==> src/rtl/sddac_pkg.sv <==
// sddac_pkg: integrator widths, saturation and LFSR constants for
// sigma_delta_dac_nch (optional dither under SDDAC_DITHER_EN).
package sddac_pkg;

  localparam int ACC_W = 40;

  typedef logic signed [ACC_W-1:0] acc_t;

  localparam logic [15:0] LFSR_POLY = 16'hB400;
  localparam logic [15:0] LFSR_SEED = 16'hACE1;

  function automatic int i1_width(input int w);
    return w + 3;
  endfunction

  function automatic int i2_width(input int w);
    return w + 5;
  endfunction

  // Clamp a wide sum into a signed register of the given width.
  function automatic acc_t sat_to(input acc_t v, input int bits);
    acc_t hi;
    acc_t lo;
    hi = (acc_t'(1) <<< (bits - 1)) - acc_t'(1);
    lo = -hi - acc_t'(1);
    if (v > hi) return hi;
    if (v < lo) return lo;
    return v;
  endfunction

endpackage

==> src/rtl/sigma_delta_dac_nch_channel.sv <==
// sddac_channel: one first/second-order modulator with its active
// sample register, saturating integrators and registered bit.
module sddac_channel
  import sddac_pkg::*;
#(
  parameter int WIDTH = 16,
  parameter int ORDER = 1
) (
  input  logic             clk,
  input  logic             reset_n,
  input  logic             tick,
  input  logic             load,
  input  logic [WIDTH-1:0] pend,
  input  logic [1:0]       dither,
  output logic             q
);

  localparam int W1 = i1_width(WIDTH);
  localparam int W2 = i2_width(WIDTH);
  localparam acc_t H = acc_t'(1) <<< (WIDTH - 1);
  localparam logic [WIDTH-1:0] MID =
    {1'b1, {(WIDTH-1){1'b0}}};

  logic [WIDTH-1:0]     active;
  logic signed [W1-1:0] i1;
  logic signed [W2-1:0] i2;

  acc_t xs;
  acc_t fb;
  acc_t i1_new;
  acc_t i2_new;
  logic q_new;

  always_comb begin
    xs     = acc_t'(active) - H
           + acc_t'($signed(dither));
    fb     = q ? H : -H;
    i1_new = sat_to(acc_t'(i1) + xs - fb, W1);
    i2_new = sat_to(acc_t'(i2) + i1_new - fb, W2);
    q_new  = (ORDER == 1) ? (i1_new >= 0)
                          : (i2_new >= 0);
  end

  // active is replaced after the step, so a tick uses the old sample
  always_ff @(posedge clk) begin
    if (!reset_n) begin
      i1     <= '0;
      i2     <= '0;
      q      <= 1'b0;
      active <= MID;
    end else begin
      if (tick) begin
        i1 <= i1_new[W1-1:0];
        i2 <= i2_new[W2-1:0];
        q  <= q_new;
      end
      if (load) active <= pend;
    end
  end

endmodule

==> src/rtl/sigma_delta_dac_nch.sv <==
// sigma_delta_dac_nch: shared tick, pending buffer and handshake for
// CHANNELS modulators; SDDAC_DITHER_EN adds LFSR dither.
module sigma_delta_dac_nch
  import sddac_pkg::*;
#(
  parameter int WIDTH    = 16,
  parameter int CHANNELS = 2,
  parameter int ORDER    = 1,
  parameter int CE_DIV   = 1
) (
  input  logic                      clk,
  input  logic                      reset_n,
  input  logic [CHANNELS*WIDTH-1:0] d,
  input  logic                      d_valid,
  output logic                      d_ready,
  output logic [CHANNELS-1:0]       q
);

  if (ORDER != 1 && ORDER != 2) begin : g_bad_order
    $error("sigma_delta_dac_nch: ORDER must be 1 or 2");
  end

  localparam logic [15:0] CNT_MAX = 16'(CE_DIV - 1);

  logic [15:0]               cnt;
  logic                      tick;
  logic                      pend_valid;
  logic                      xfer;
  logic                      load;
  logic [CHANNELS*WIDTH-1:0] pending;
  logic [2*CHANNELS-1:0]     dbits;

  assign tick    = (cnt == CNT_MAX);
  assign d_ready = !pend_valid;
  assign xfer    = d_valid && !pend_valid;
  assign load    = tick && pend_valid;

  always_ff @(posedge clk) begin
    if (!reset_n) begin
      cnt        <= '0;
      pend_valid <= 1'b0;
      pending    <= '0;
    end else begin
      cnt <= tick ? '0 : cnt + 16'd1;
      if (xfer) begin
        pending    <= d;
        pend_valid <= 1'b1;
      end else if (load) begin
        pend_valid <= 1'b0;
      end
    end
  end

`ifdef SDDAC_DITHER_EN
  logic [15:0] lfsr;

  always_ff @(posedge clk) begin
    if (!reset_n) begin
      lfsr <= LFSR_SEED;
    end else if (tick) begin
      lfsr <= {1'b0, lfsr[15:1]}
            ^ (lfsr[0] ? LFSR_POLY : 16'h0000);
    end
  end

  assign dbits = lfsr[2*CHANNELS-1:0];
`else
  assign dbits = '0;
`endif

  for (genvar c = 0; c < CHANNELS; c++) begin : g_ch
    logic [1:0] dith;

    // two LFSR bits give a signed -1/0/+1 LSB offset
    assign dith = {1'b0, dbits[2*c]}
                - {1'b0, dbits[2*c+1]};

    sddac_channel #(
      .WIDTH (WIDTH),
      .ORDER (ORDER)
    ) u_ch (
      .clk     (clk),
      .reset_n (reset_n),
      .tick    (tick),
      .load    (load),
      .pend    (pending[c*WIDTH +: WIDTH]),
      .dither  (dith),
      .q       (q[c])
    );
  end

endmodule

==> config.mk <==
export PLATFORM = ihp-sg13g2
export DESIGN_NAME = sigma_delta_dac_nch
export DESIGN_NICKNAME = d
export VERILOG_FILES = /design/src/rtl/sddac_pkg.sv /design/src/rtl/sigma_delta_dac_nch_channel.sv /design/src/rtl/sigma_delta_dac_nch.sv
export SDC_FILE = /design/constraint.sdc
export NUM_CORES = 1
export LEC_CHECK = 0
export ABC_AREA = 1
export BUFFER_PORTS_ARGS = -buffer_cell sg13g2_buf_4
export CAP_MARGIN = 20
export CORE_ASPECT_RATIO = 1.5
export CORE_MARGIN = 22
export CORE_UTILIZATION = 45
export DETAILED_ROUTE_END_ITERATION = 8
export PLACE_DENSITY = 0.68
export SETUP_SLACK_MARGIN = 0.3
export SLEW_MARGIN = 20
export SYNTH_ARGS = -nofsm -noshare
export SYNTH_HDL_FRONTEND = slang
export SYNTH_HIERARCHICAL = 1
export SYNTH_SLANG_ARGS = --single-unit
==> constraint.sdc <==
create_clock -name clk -period 3.3 [get_ports clk]
set_input_delay 0.66 -clock clk [delete_from_list [all_inputs] [get_ports clk]]
set_output_delay 0.66 -clock clk [all_outputs]
set_load 0.02 [all_outputs]
=== Word-level counts from Yosys, hierarchy flattened ===
Index checks and enable logic that the tools add are counted.

* Register bits after elaboration: 121
* Input port bits: 35
* Output and inout bits: 3
* Word-level logic and storage cells: 47

* Add/subtract/negate cells: 7
* Magnitude comparators: 6
* Mux-type cells: 18
* Bitwise gates (word level): 1
* Reductions and logical operators: 6

{| class="wikitable"
|+ Operators with widths
! cell !! number
|-
| $mux 40 || 10
|-
| $ge 40x1->1 const B || 2
|-
| $gt 40x19->1 const B || 2
|-
| $lt 40x19->1 const B || 2
|-
| $sub 40x40->40 || 2
|-
| $add 19x17->20 || 2
|-
| $sub 16x16->17 const B || 2
|-
| $add 16x1->16 const B || 1
|-
| $logic_not 16->1 || 1
|-
| $mux 1 || 8
|-
| $logic_and 1x1->1 || 2
|-
| $reduce_bool 2->1 || 1
|-
| $reduce_or 2->1 || 1
|-
| $logic_not 1->1 || 1
|-
| $not 1->1 || 1
|}

=== Depth between registers and ports, before layout ===
Gate-level depths: netlist of the first run.

* Depth after elaboration: 9
* Mapped depth: 36
* Depth with buffers taken out: 34

=== Modules after synthesis ===
The synthesis of the first run kept the hierarchy.

{| class="wikitable"
|+ By module, submodules not included
! module !! instances !! cells each !! area an instance (µm²) !! sequential area each (µm²)
|-
| sddac_channel || 2 || 439 || 5435.9 || 1763.6
|-
| sigma_delta_dac_nch || 1 || 233 || 3873.7 || 2400.5
|}

=== Worst setup path before layout of the first run ===
OpenSTA, ideal clock, no wires.

* Kind: reg2reg
* Start point: register g_ch[0].u_ch.active[0]
* End point: register g_ch[0].u_ch.i1[10]
* Library setup time: 126 ps
* Arrival time: 2257 ps
* Required time: 3174 ps
* Slack: 917 ps
* Cell stages (with the launch flop): 34
* Buffers on the path: 1
* Clock period less this slack: 2383 ps
* Cells stage by stage: dfrbpq_1 -> nor2_1 -> o21ai_1 -> nand3_1 -> o21ai_1 -> nand2_1 -> nand2_2 -> nand2_2 -> nand3_1 -> nand3_1 -> nand2_2 -> nand2_2 -> nand2_2 -> nand2_2 -> nand2_2 -> nand2_2 -> nand2_2 -> nand2_2 -> nand2_2 -> nand2b_2 -> nand2_2 -> nand2_2 -> xnor2_1 -> inv_1 -> nand2_1 -> nand2_2 -> nor2_1 -> nand2_1 -> nand2_1 -> inv_2 -> nor3_2 -> buf_4 -> nor2b_1 -> a21oi_1

* Word-level cells in the longest chain between the ends: 8
* Elaborated cells on any way between the ends: 11
* Classes of those cells: add/sub: 3; order compare: 2; mux: 6

{| class="wikitable"
|+ RTL lines
! item !! RTL line !! text
|-
| from (decl) || sigma_delta_dac_nch_channel.sv:24 || <nowiki>logic [WIDTH-1:0] active;</nowiki>
|-
| from (signal assigned) || sigma_delta_dac_nch_channel.sv:57 || <nowiki>if (load) active <= pend;</nowiki>
|-
| $sub 16x16->17 (*) || sigma_delta_dac_nch_channel.sv:35 || <nowiki>xs = acc_t'(active) - H</nowiki>
|-
| $add 19x17->20 (*) || sigma_delta_dac_nch_channel.sv:38 || <nowiki>i1_new = sat_to(acc_t'(i1) + xs - fb, W1);</nowiki>
|-
| $sub 40x40->40 (*) || sigma_delta_dac_nch_channel.sv:38 ||
|-
| $lt 40x19->1 || sddac_pkg.sv:27 || <nowiki>if (v < lo) return lo;</nowiki>
|-
| $mux 1 (2 in series) || sddac_pkg.sv:27 ||
|-
| $mux 40 || sddac_pkg.sv:28 || <nowiki>return v;</nowiki>
|-
| $mux 40 (*) || sddac_pkg.sv:27 ||
|-
| to (signal assigned) || sigma_delta_dac_nch_channel.sv:53 || <nowiki>i1 <= i1_new[W1-1:0];</nowiki>
|-
| to (decl) || sigma_delta_dac_nch_channel.sv:25 || <nowiki>logic signed [W1-1:0] i1;</nowiki>
|}

Every way passes the cells marked *; elsewhere a longest branch is shown, timed or not. The select of a mux whose other input is x is not followed.
A chain may end at the register's enable or synchronous reset.

=== Final worst setup path of the first run ===
* Start point: register g_ch[1].u_ch.active[0]
* End point: register g_ch[1].u_ch.i1[11]

* Word-level cells in the longest chain between the ends: 8
* Elaborated cells on any way between the ends: 11
* Classes of those cells: add/sub: 3; order compare: 2; mux: 6

{| class="wikitable"
|+ RTL lines
! item !! RTL line
|-
| from (decl) || sigma_delta_dac_nch_channel.sv:24
|-
| from (signal assigned) || sigma_delta_dac_nch_channel.sv:57
|-
| $sub 16x16->17 (*) || sigma_delta_dac_nch_channel.sv:35
|-
| $add 19x17->20 (*) || sigma_delta_dac_nch_channel.sv:38
|-
| $sub 40x40->40 (*) || sigma_delta_dac_nch_channel.sv:38
|-
| $lt 40x19->1 || sddac_pkg.sv:27
|-
| $mux 1 (2 in series) || sddac_pkg.sv:27
|-
| $mux 40 || sddac_pkg.sv:28
|-
| $mux 40 (*) || sddac_pkg.sv:27
|-
| to (signal assigned) || sigma_delta_dac_nch_channel.sv:53
|-
| to (decl) || sigma_delta_dac_nch_channel.sv:25
|}

Marks and branches as above.

==> results of run 1 <==
==> metrics by stage <==
step	setup slack (ps)	power (mW)	hold WS [ps]	cell area, um2	util
2_1_floorplan	917	5.10	258	15600	-
6_report	562	8.00	279	17900	0.554
3_5_place_dp	369	5.62	274	16100	0.499
3_3_place_gp	442	5.56	276	16100	0.499
4_1_cts	336	7.67	282	17700	0.547
5_1_grt	261	8.54	308	17900	0.554
==> cell usage after synthesis, types with 38 or more instances <==
master / number
sg13g2_nand2_1: 187
sg13g2_inv_1: 128
sg13g2_a21oi_1: 124
sg13g2_dfrbpq_1: 121
sg13g2_o21ai_1: 106
sg13g2_xnor2_1: 58
sg13g2_nand3_1: 56
sg13g2_nor2_1: 53
sg13g2_nor2b_1: 50
sg13g2_xor2_1: 46
sg13g2_nand2b_1: 42
sg13g2_nand2_2: 38
==> layout by cell type (no fill, tap or decap), types with 5 or more instances in the layout <==
cell	instances
sg13g2_nand2_1	181
sg13g2_inv_1	135
sg13g2_a21oi_1	124
sg13g2_tiehi	121
sg13g2_dfrbpq_1	118
sg13g2_o21ai_1	106
sg13g2_buf_1	59
sg13g2_xnor2_1	58
sg13g2_nand3_1	56
sg13g2_nor2_1	52
sg13g2_nor2b_1	50
sg13g2_xor2_1	46
sg13g2_nand2_2	44
sg13g2_nand2b_1	42
sg13g2_buf_4	37
sg13g2_buf_8	36
sg13g2_buf_16	16
sg13g2_nor3_1	15
sg13g2_tielo	6
sg13g2_a21oi_2	6
sg13g2_buf_2	6
sg13g2_and2_1	5
sg13g2_nor3_2	5
==> worst max path at each step <==
stage,cells after the start,endpoint
after global routing,32,g_ch[0].u_ch/i1[13]$_SDFFE_PN0P_
final,30,g_ch[1].u_ch/i1[11]$_SDFFE_PN0P_
after CTS,33,g_ch[0].u_ch/i1[13]$_SDFFE_PN0P_
after global placement,33,g_ch[0].u_ch/i1[13]$_SDFFE_PN0P_
after floorplan,33,g_ch[0].u_ch/i1[10]$_SDFFE_PN0P_
after detailed placement,33,g_ch[0].u_ch/i1[5]$_SDFFE_PN0P_
==> per-layer routing <==
metal   vias to the layer above  global-route usage  routed length [um]
Metal5                        -                   0                  16
Metal4                        2                   0                 516
Metal3                       93              0.0842                8360
Metal2                     2916               0.200               16200
Metal1                     3992                   -                   -
==> critical path, delay by kind of cell, from the launching register on <==
kind            cells  cell delay (ps)
simple gates       24             1580
xor+xnor            2              380
compound gates      3              350
buf+inv             1              130
flops               1              190
==> what timing repair did <==
action,in CTS,in global routing
setup endpoints to repair,0,35
gates resized for setup,0,18
setup buffers,0,21
==> kinds of logic (layout without fill, tap and decap cells) <==
family | Yosys count | after routing | share of synthesized area
buffers and inverters | 177 | 294 | 0.0765
AO/OA/AOI/OAI | 236 | 236 | 0.147
AND/OR/NAND/NOR | 469 | 469 | 0.270
flip-flops | 121 | 121 | 0.402
other | 4 | 127 | 0.00197
XOR/XNOR | 104 | 104 | 0.102
==> registers in the layout, summed over array words and instances (netlist names) <==
| signal | count |
|---|---|
| g_ch.u_ch/q | 2 |
| pend_valid | 1 |
| g_ch.u_ch/i1 | 38 |
| pending | 32 |
| cnt | 16 |
| g_ch.u_ch/active | 32 |
==> cell type report <==
cell class | instances | area (um2)
Tie cell | 127 | 922
Multi-Input combinational cell | 809 | 7690
Sequential cell | 121 | 5930
Clock inverter | 7 | 38.1
Fill cell | 1871 | 14400
Timing Repair Buffer | 105 | 1090
Inverter | 133 | 740
Clock buffer | 49 | 1500
==> where the power goes <==
part           internal (mW)  switching (mW)
registers               2.43           0.140
clock network           1.44           0.568
logic                   1.51            1.92
total                   5.38            2.63
==> impl_summary.log, run 1 <==
INFO  metric detail_route.drc_violations = 0
INFO  metric die-height = around 270 um
INFO  metric post-dp-hpwl = 19600 um
INFO  metric floorplan.initialDensity = 0.456
INFO  metric hold_path_class = reg2reg
INFO  metric num_io_pins = 38
INFO  metric worst_ep_required_time = between 3000 and 4000 ps
INFO  metric dr.first_iter.drc_count = 287
INFO  metric leading_register_cell_type_out_of_synthesis = sg13g2_dfrbpq_1
INFO  metric static-leakage-power = between 900 and 1000 nW
INFO  metric logic_depth_of_the_worst_register_to_register_path = 30
INFO  metric drv_cap = 0
INFO  metric drv_slew = 0
INFO  metric drv_fanout = 1
INFO  metric worst_path_most_repeated_cell = sg13g2_nand2_2
INFO  metric grt_max_degree = 28
INFO  metric crit_fanout = 6
INFO  metric rows = 58
INFO  metric slew_headroom = 0.897
INFO  metric worstHoldPathCells = 1
INFO  metric clockBufferDepth = 3
INFO  metric hold_buffers = 0
INFO  metric design.die.area = 0.0510 mm2
INFO  metric grt_remaining_overflow = 0
INFO  metric io_buffer_count = 37
INFO  metric ctsHtreeMaxLevel = 5
INFO  metric final-instance-count-excl-fill = between 1000 and 1500
INFO  metric vdd_ir_drop_max = about 12 mV
INFO  metric netlist-cell-type-count = 32
INFO  metric num-nets-final = around 1400
INFO  metric core = 0.0323 mm2
INFO  metric synth_top_area_cell = sg13g2_dfrbpq_1
INFO  metric finalHoldViolations = 0
INFO  metric timing.final.crit_period = 2740 ps
INFO  metric slowest_stage = sg13g2_xnor2_1
INFO  metric finalWeightedCongestion = ~0.5
INFO  metric clk_root_buffer_cell = sg13g2_buf_8
INFO  metric worstHoldStart = cnt[0]$_SDFF_PP0_
INFO  metric drt_pre_antenna_iters = 4
INFO  metric timing.critical_path.to_type = register
INFO  metric grt_setup_unrepaired = yes
INFO  metric grt_pass1_vias = 6686
INFO  metric grt_antenna_before_repair = 0
INFO  metric post-place-cells = around 1300
INFO  metric layout_area_growth_over_synthesis = 21.5%
INFO  metric cts_made_buffers = between 40 and 50
INFO  metric worstHoldEndpoint = cnt[0]$_SDFF_PP0_
INFO  metric cp_slowest_stage_delay = about 230 ps
INFO  metric seq_area_frac_synth = 0.402
INFO  metric post-synth-top-area-fraction = 0.402
INFO  metric power.density = roughly 450 mW/mm2
INFO  metric worst_r2r_startpoint = g_ch[1].u_ch/active[0]$_SDFFE_PN0P_
INFO  metric final_antenna_net_count = 0
INFO  metric tightestPinTransition = roughly 260 ps
INFO  metric clock_tree_from_tritoncts = built
INFO  metric vias_per_cell = about 5.2
INFO  metric critPathLaunchType = register
INFO  metric setup_total_negative_slack = 0 ps
INFO  metric failed_checks = fanout limit
INFO  metric worstReg2RegEnd = g_ch[1].u_ch/i1[11]$_SDFFE_PN0P_
INFO  metric synthesis.area = about 0.015 mm2
INFO  metric crit_arrival = around 3000 ps
INFO  metric worstSetupPathType = reg2reg
INFO  metric wl = roughly 25000 um
INFO  metric wire_length_of_the_first_global_routing_pass = just over 40000 um
INFO  metric postSynthAreaPerCell = approximately 13 um2
INFO  metric diodes = 0
INFO  metric routedWlPerCell = 18.6 um
INFO  metric clock_transition_at_the_register_clock_pins_on_the_worst_setup_and_hold_paths_after_cts = roughly 30 ps
INFO  metric vias = about 7000
INFO  metric layout_worst_path_cycle_share = 0.830
INFO  metric numClockSinks = approximately 120
INFO  metric ff2ff_setup_slack = about 560 ps
INFO  metric postSynthCellCount = 1111
INFO  metric status = finished, violations left
INFO  metric timing.fmax = 365 MHz
INFO  metric fin_clk_skew = just over 7 ps
INFO  metric synth-warning-count = 5
INFO  metric taps = 0
INFO  metric post_synth_main_area_contributors = sg13g2_dfrbpq_1 (40%), sg13g2_nand2_1 (9.2%), sg13g2_a21oi_1 (7.6%)
INFO  metric clkLatencyLatePin = 370 ps
INFO  metric drive_above_1_share = 0.124
INFO  metric die_w = 192 um
INFO  metric track_usage = 0.0677
INFO  metric report.final.setup_viol = 0
INFO  metric ys_ff_latch = between 100 and 150
INFO  metric cp-startpoint = g_ch[1].u_ch/active[0]$_SDFFE_PN0P_
Note: power is estimated with default switching activity, not from simulation.
==> inputs of run 2 (changes only) <==
clock period = 2.55 ns   (was 3.3 ns; I/O delays follow)
==> impl_summary.log, run 2 (synthesized netlist as in run 1, its figures left out) <==
INFO  metric rows = 58 (unchanged)
INFO  metric design.die.area = 0.0510 mm2 (unchanged)
INFO  metric num-nets-final = 1493 (was 1381)
INFO  metric floorplan.initialDensity = 0.456 (unchanged)
INFO  metric post-dp-hpwl = 20000 um (was 19600 um)
INFO  metric reg.largest.list = g_ch.u_ch/i1 (38), g_ch.u_ch/active (32), pending (32) (unchanged)
INFO  metric finalHoldViolations = 0 (unchanged)
INFO  metric grt_setup_unrepaired = yes (unchanged)
INFO  metric hold_path_class = reg2reg (unchanged)
INFO  metric drive_above_1_share = 0.174 (was 0.124)
INFO  metric num_io_pins = 38 (unchanged)
INFO  metric crit_arrival = 2920 ps (was 2980 ps)
INFO  metric final-instance-count-excl-fill = 1464 (was 1351)
INFO  metric status = finished, violations left (unchanged)
INFO  metric timing.fmax = 373 MHz (was 365 MHz)
INFO  metric crit_fanout = 3 (was 6)
INFO  metric layout_worst_path_cycle_share = 1.05 (was 0.830)
INFO  metric mostFrequentLayoutCell = sg13g2_buf_1 (was sg13g2_nand2_1)
INFO  metric die-height = 266 um (unchanged)
INFO  metric grt_remaining_overflow = 0 (unchanged)
INFO  metric placed_area = 0.0167 mm2 (was 0.0161 mm2)
INFO  metric worstSetupPathType = reg2reg (unchanged)
INFO  metric clock_transition_at_the_register_clock_pins_on_the_worst_setup_and_hold_paths_after_cts = 20 ps (was 30 ps)
INFO  metric fin_clk_skew = 7.63 ps (was 7.06 ps)
INFO  metric slew_headroom = 0.852 (was 0.897)
INFO  metric worst_ep_required_time = 2780 ps (was 3540 ps)
INFO  metric numClockSinks = 121 (unchanged)
INFO  metric failed_checks = fanout limit, setup timing (was fanout limit)
INFO  metric drv_cap = 0 (unchanged)
INFO  metric routedWlPerCell = 18.7 um (was 18.6 um)
INFO  metric grt_antenna_before_repair = 0 (unchanged)
INFO  metric post-route-cell-area = 0.0191 mm2 (was 0.0179 mm2)
INFO  metric layout_area_growth_over_synthesis = 29.8% (was 21.5%)
INFO  metric dr.first_iter.drc_count = 353 (was 287)
INFO  metric clkLatencyLatePin = 370 ps (about the same)
INFO  metric cts_made_buffers = 49 (unchanged)
INFO  metric grt_pass1_vias = 7113 (was 6686)
INFO  metric track_usage = 0.0717 (was 0.0677)
INFO  metric die_w = 192 um (unchanged)
INFO  metric taps = 0 (unchanged)
INFO  metric timing.final.ws_setup = -130 ps (was 562 ps)
INFO  metric static-leakage-power = 942 nW (was 992 nW)
INFO  metric clockBufferDepth = 3 (unchanged)
INFO  metric cp_slowest_stage_delay = 190 ps (was 230 ps)
INFO  metric post-place-cells = 1330 (was 1274)
INFO  metric wl = 27400 um (was 25100 um)
INFO  metric detail_route.drc_violations = 0 (unchanged)
INFO  metric vias = 7514 (was 7003)
INFO  metric clock_tree_from_tritoncts = built (unchanged)
INFO  metric tightestPinTransition = 372 ps (was 259 ps)
INFO  metric finalWeightedCongestion = 0.494 (was 0.493)
INFO  metric power.density = 615 mW/mm2 (was 447 mW/mm2)
INFO  metric drv_fanout = 1 (unchanged)
INFO  metric vias_per_cell = 5.13 (was 5.18)
INFO  metric vdd_ir_drop_max = 19.7 mV (was 12.4 mV)
INFO  metric report.power.total = 11.8 mW (was 8.00 mW)
INFO  metric worst_path_most_repeated_cell = sg13g2_buf_1 (was sg13g2_nand2_2)
INFO  metric report.final.setup_viol = 34 (was 0)
INFO  metric largest_register_ff_count = 38 (unchanged)
INFO  metric diodes = 0 (unchanged)
INFO  metric grt_max_degree = 28 (unchanged)
INFO  metric clk_root_buffer_cell = sg13g2_buf_8 (unchanged)
INFO  metric fin_hold_ws = 277 ps (was 279 ps)
INFO  metric timing.critical_path.to_type = register (unchanged)
INFO  metric max_flop_register = g_ch.u_ch/i1 (unchanged)
INFO  metric wire_length_of_the_first_global_routing_pass = 42800 um (was 40300 um)
INFO  metric timing.final.crit_period = 2680 ps (was 2740 ps)
INFO  metric core = 0.0323 mm2 (unchanged)
INFO  metric io_buffer_count = 37 (unchanged)
INFO  metric setup_total_negative_slack = -992 ps (was 0 ps)
INFO  metric final_antenna_net_count = 0 (unchanged)
INFO  metric ctsHtreeMaxLevel = 5 (unchanged)
INFO  metric drv_slew = 0 (unchanged)
INFO  metric drt_pre_antenna_iters = 5 (was 4)
INFO  metric slowest_stage = sg13g2_dfrbpq_1 (was sg13g2_xnor2_1)
INFO  metric layout_common_cells = sg13g2_buf_1 (159), sg13g2_nand2_1 (148), sg13g2_inv_1 (128) (was sg13g2_nand2_1 (181), sg13g2_inv_1 (135), sg13g2_a21oi_1 (124))
INFO  metric critPathLaunchType = register (unchanged)
INFO  metric nFillCells = 1780 (was 1871)
INFO  metric hold_buffers = 0 (unchanged)
run 2: worst max-delay path, delay by kind of cell, from the launching register on:
family	cells	cell delay, ps
compound gates	2	130
flops	1	190
simple gates	15	1010
buf+inv	17	1120
xor+xnor	1	100
run 2: area by class of cell:
class	instances	area [um2]	share of cell area
multi-input cells	809	7960	0.416
flip-flops and latches	121	5940	0.310
repair buffers	217	2010	0.105
clock buffers	50	1510	0.0790
tie cells	127	922	0.0482
inverters	133	760	0.0397
clock inverters	7	38.1	0.00199
run 2: final timing paths:
path                                  startpoint                          endpoint  slack [ps]  cells after the start
max reg2reg  g_ch[1].u_ch/active[2]$_SDFFE_PN0P_  g_ch[1].u_ch/i1[12]$_SDFFE_PN0P_        -130                     35
max          g_ch[1].u_ch/active[2]$_SDFFE_PN0P_  g_ch[1].u_ch/i1[12]$_SDFFE_PN0P_        -130                     35
min                            cnt[0]$_SDFF_PP0_                 cnt[0]$_SDFF_PP0_         280                      1
min reg2reg                    cnt[0]$_SDFF_PP0_                 cnt[0]$_SDFF_PP0_         280                      1
run 2: timing repair:
item | CTS | global route
pin swaps | 34 | 48
setup endpoints to repair | 40 | 40
resized for setup | 30 | 55
cloned | 0 | 0
setup buffers | 47 | 30
run 2: metal layers:
metal | track usage | up-vias | share of wire | wire length (um)
Metal4 | 0.00168 | 0 | 0.036 | 985
Metal2 | 0.214 | 3155 | 0.64 | 17500
Metal3 | 0.0864 | 149 | 0.32 | 8850
Metal1 | - | 4210 | - | -
Metal5 | 0 | - | 0 | 0
run 2: report_power, final:
| group | internal [mW] | switching, mW | total, mW |
|---|---|---|---|
| logic | 2.78 | 3.06 | 5.84 |
| clock network | 1.87 | 0.746 | 2.62 |
| registers | 3.14 | 0.179 | 3.32 |
| total | 7.79 | 3.99 | 11.8 |
run 2: stage by stage:
step	util	worst slack (ps)
detailed placement	0.516	-33.6
global route	0.592	-385
finish	0.592	-130
floorplan	-	187
global placement	0.516	10.8
CTS	0.578	-29.8
==> inputs of run 3 (changes only) <==
PLACE_DENSITY = 0.59   (was 0.68)
==> impl_summary.log, run 3 (synthesized netlist as in run 1, its figures left out) <==
INFO  metric status = finished, violations left (unchanged)
INFO  metric failed_checks = fanout limit, setup timing (unchanged)
INFO  metric taps = 0 (unchanged)
INFO  metric dr.first_iter.drc_count = 400 (was 353)
INFO  metric clkLatencyLatePin = 370 ps (about the same)
INFO  metric post-dp-hpwl = 20400 um (was 20000 um)
INFO  metric cts_made_buffers = 49 (unchanged)
INFO  metric numClockSinks = 121 (unchanged)
INFO  metric final_core_util = 0.611 (was 0.592)
INFO  metric io_buffer_count = 37 (unchanged)
INFO  metric report.final.setup_viol = 40 (was 34)
INFO  metric post-route-cell-area = 0.0197 mm2 (was 0.0191 mm2)
INFO  metric grt_pass1_vias = 7548 (was 7113)
INFO  metric routedWlPerCell = 19.6 um (was 18.7 um)
INFO  metric cp_slowest_stage_delay = 190 ps (about the same)
INFO  metric track_usage = 0.0794 (was 0.0717)
INFO  metric routed_length_on_metal2 = 18700 um (was 17500 um)
INFO  metric nFillCells = 1752 (was 1780)
INFO  metric wire_length_of_the_first_global_routing_pass = 47000 um (was 42800 um)
INFO  metric layout_common_cells = sg13g2_buf_1 (200), sg13g2_nand2_1 (150), sg13g2_inv_1 (127) (was sg13g2_buf_1 (159), sg13g2_nand2_1 (148), sg13g2_inv_1 (128))
INFO  metric layout_worst_path_cycle_share = 1.16 (was 1.05)
INFO  metric drive_above_1_share = 0.190 (was 0.174)
INFO  metric worst_ep_required_time = 2790 ps (was 2780 ps)
INFO  metric crit_arrival = 3190 ps (was 2920 ps)
INFO  metric placed_area = 0.0166 mm2 (was 0.0167 mm2)
INFO  metric timing.critical_path.to_type = register (unchanged)
INFO  metric design.die.area = 0.0510 mm2 (unchanged)
INFO  metric floorplan.initialDensity = 0.456 (unchanged)
INFO  metric drv_fanout = 1 (unchanged)
INFO  metric final-instance-count-excl-fill = 1533 (was 1464)
INFO  metric num-nets-final = 1561 (was 1493)
INFO  metric num_io_pins = 38 (unchanged)
INFO  metric worst_r2r_startpoint = g_ch[1].u_ch/i1[0]$_SDFFE_PN0P_ (was g_ch[1].u_ch/active[2]$_SDFFE_PN0P_)
INFO  metric slowest_stage = sg13g2_dfrbpq_2 (was sg13g2_dfrbpq_1)
INFO  metric ctsHtreeMaxLevel = 5 (unchanged)
INFO  metric slew_headroom = 0.855 (was 0.852)
INFO  metric tightestPinTransition = 363 ps (was 372 ps)
INFO  metric reg.largest.list = g_ch.u_ch/i1 (38), g_ch.u_ch/active (32), pending (32) (unchanged)
INFO  metric power.density = 620 mW/mm2 (was 615 mW/mm2)
INFO  metric diodes = 0 (unchanged)
INFO  metric drv_slew = 0 (unchanged)
INFO  metric hold_path_class = reg2reg (unchanged)
INFO  metric drv_cap = 0 (unchanged)
INFO  metric mostFrequentLayoutCell = sg13g2_buf_1 (unchanged)
INFO  metric finalHoldViolations = 0 (unchanged)
INFO  metric wl = 30100 um (was 27400 um)
INFO  metric cp-startpoint = g_ch[1].u_ch/i1[0]$_SDFFE_PN0P_ (was g_ch[1].u_ch/active[2]$_SDFFE_PN0P_)
INFO  metric clock_tree_from_tritoncts = built (unchanged)
INFO  metric layout_area_growth_over_synthesis = 33.9% (was 29.8%)
INFO  metric grt_max_degree = 28 (unchanged)
INFO  metric final_antenna_net_count = 0 (unchanged)
INFO  metric vdd_ir_drop_max = 27.9 mV (was 19.7 mV)
INFO  metric fin_clk_skew = 6.76 ps (was 7.63 ps)
INFO  metric fin_hold_ws = 282 ps (was 277 ps)
INFO  metric timing.final.ws_setup = -397 ps (was -130 ps)
INFO  metric clockBufferDepth = 3 (unchanged)
INFO  metric top_layer_used = Metal4 (unchanged)
INFO  metric detailroute.wirelength.metal4 = 1810 um (was 985 um)
INFO  metric largest_register_ff_count = 38 (unchanged)
INFO  metric grt_setup_unrepaired = yes (unchanged)
INFO  metric clk_root_buffer_cell = sg13g2_buf_8 (unchanged)
INFO  metric rows = 58 (unchanged)
INFO  metric worstSetupPathType = reg2reg (unchanged)
INFO  metric setup_total_negative_slack = -7830 ps (was -992 ps)
INFO  metric timing.final.crit_period = 2950 ps (was 2680 ps)
INFO  metric detail_route.drc_violations = 0 (unchanged)
INFO  metric max_flop_register = g_ch.u_ch/i1 (unchanged)
INFO  metric preCtsSetupSlack = -96.2 ps (was -33.6 ps)
INFO  metric finalWeightedCongestion = 0.497 (was 0.494)
INFO  metric critPathLaunchType = register (unchanged)
INFO  metric clock_transition_at_the_register_clock_pins_on_the_worst_setup_and_hold_paths_after_cts = 20 ps (about the same)
INFO  metric report.power.total = 12.2 mW (was 11.8 mW)
INFO  metric grt_antenna_before_repair = 0 (unchanged)
INFO  metric die_w = 192 um (unchanged)
INFO  metric die-height = 266 um (unchanged)
INFO  metric drt_pre_antenna_iters = 5 (unchanged)
INFO  metric vias = 7997 (was 7514)
INFO  metric metal3RoutedLength = 9630 um (was 8850 um)
INFO  metric vias_per_cell = 5.22 (was 5.13)
INFO  metric grt_remaining_overflow = 0 (unchanged)
INFO  metric static-leakage-power = 909 nW (was 942 nW)
INFO  metric worst_path_most_repeated_cell = sg13g2_buf_1 (unchanged)
INFO  metric crit_fanout = 2 (was 3)
INFO  metric timing.fmax = 339 MHz (was 373 MHz)
INFO  metric worstHoldStart = cnt[0]$_SDFF_PP0_ (unchanged)
INFO  metric post-place-cells = 1315 (was 1330)
INFO  metric hold_buffers = 0 (unchanged)
INFO  metric core = 0.0323 mm2 (unchanged)
run 3: changes by cell type in the layout (fill, tap and decap cells not counted), moves of 2 or more:
cell / previous run / this run
sg13g2_buf_2: 13 / 39
sg13g2_nand2_1: 148 / 150
sg13g2_inv_2: 8 / 10
sg13g2_nand2_2: 77 / 75
sg13g2_a21oi_2: 26 / 29
sg13g2_buf_1: 159 / 200
sg13g2_nor2b_1: 44 / 38
sg13g2_a21oi_1: 104 / 101
sg13g2_nor2b_2: 9 / 15
run 3: area by class of cell:
type | instances | area [um2] | area share
clock buffers | 51 | 1520 | 0.0769
tie cells | 127 | 922 | 0.0467
repair buffers | 285 | 2580 | 0.131
flip-flops and latches | 121 | 5940 | 0.301
clock inverters | 7 | 38.1 | 0.00193
inverters | 133 | 758 | 0.0384
multi-input cells | 809 | 7990 | 0.405
run 3: worst paths after layout:
| check | endpoint | slack, ps | cells past startpoint |
|---|---|---|---|
| setup / recovery | g_ch[1].u_ch/i1[2]$_SDFFE_PN0P_ | -400 | 37 |
| hold / removal | cnt[0]$_SDFF_PP0_ | 280 | 1 |
| setup reg to reg | g_ch[1].u_ch/i1[2]$_SDFFE_PN0P_ | -400 | 37 |
| hold reg to reg | cnt[0]$_SDFF_PP0_ | 280 | 1 |
run 3: power breakdown:
group	total, mW	internal (mW)	switching (mW)
Sequential	3.32	3.14	0.181
Combinational	6.28	3.01	3.27
Clock	2.65	1.87	0.774
run 3: repair_timing:
action                     CTS  global route
setup endpoints to repair   40            40
gates resized for setup     27            89
pin swaps                   38            51
gates cloned                 0             0
setup buffers              120            40
run 3: metal layers:
metal | GRT usage | vias to the layer above
Metal1 | - | 4340
Metal2 | 0.235 | 3434
Metal3 | 0.0926 | 223
Metal4 | 0.00840 | 0
Metal5 | 0 | -
run 3: worst max-delay path: cells and delay by family (launching register included):
kind	cells	cell delay, ps
flops	1	190
buf+inv	31	2080
compound gates	2	180
xor+xnor	1	100
simple gates	3	270
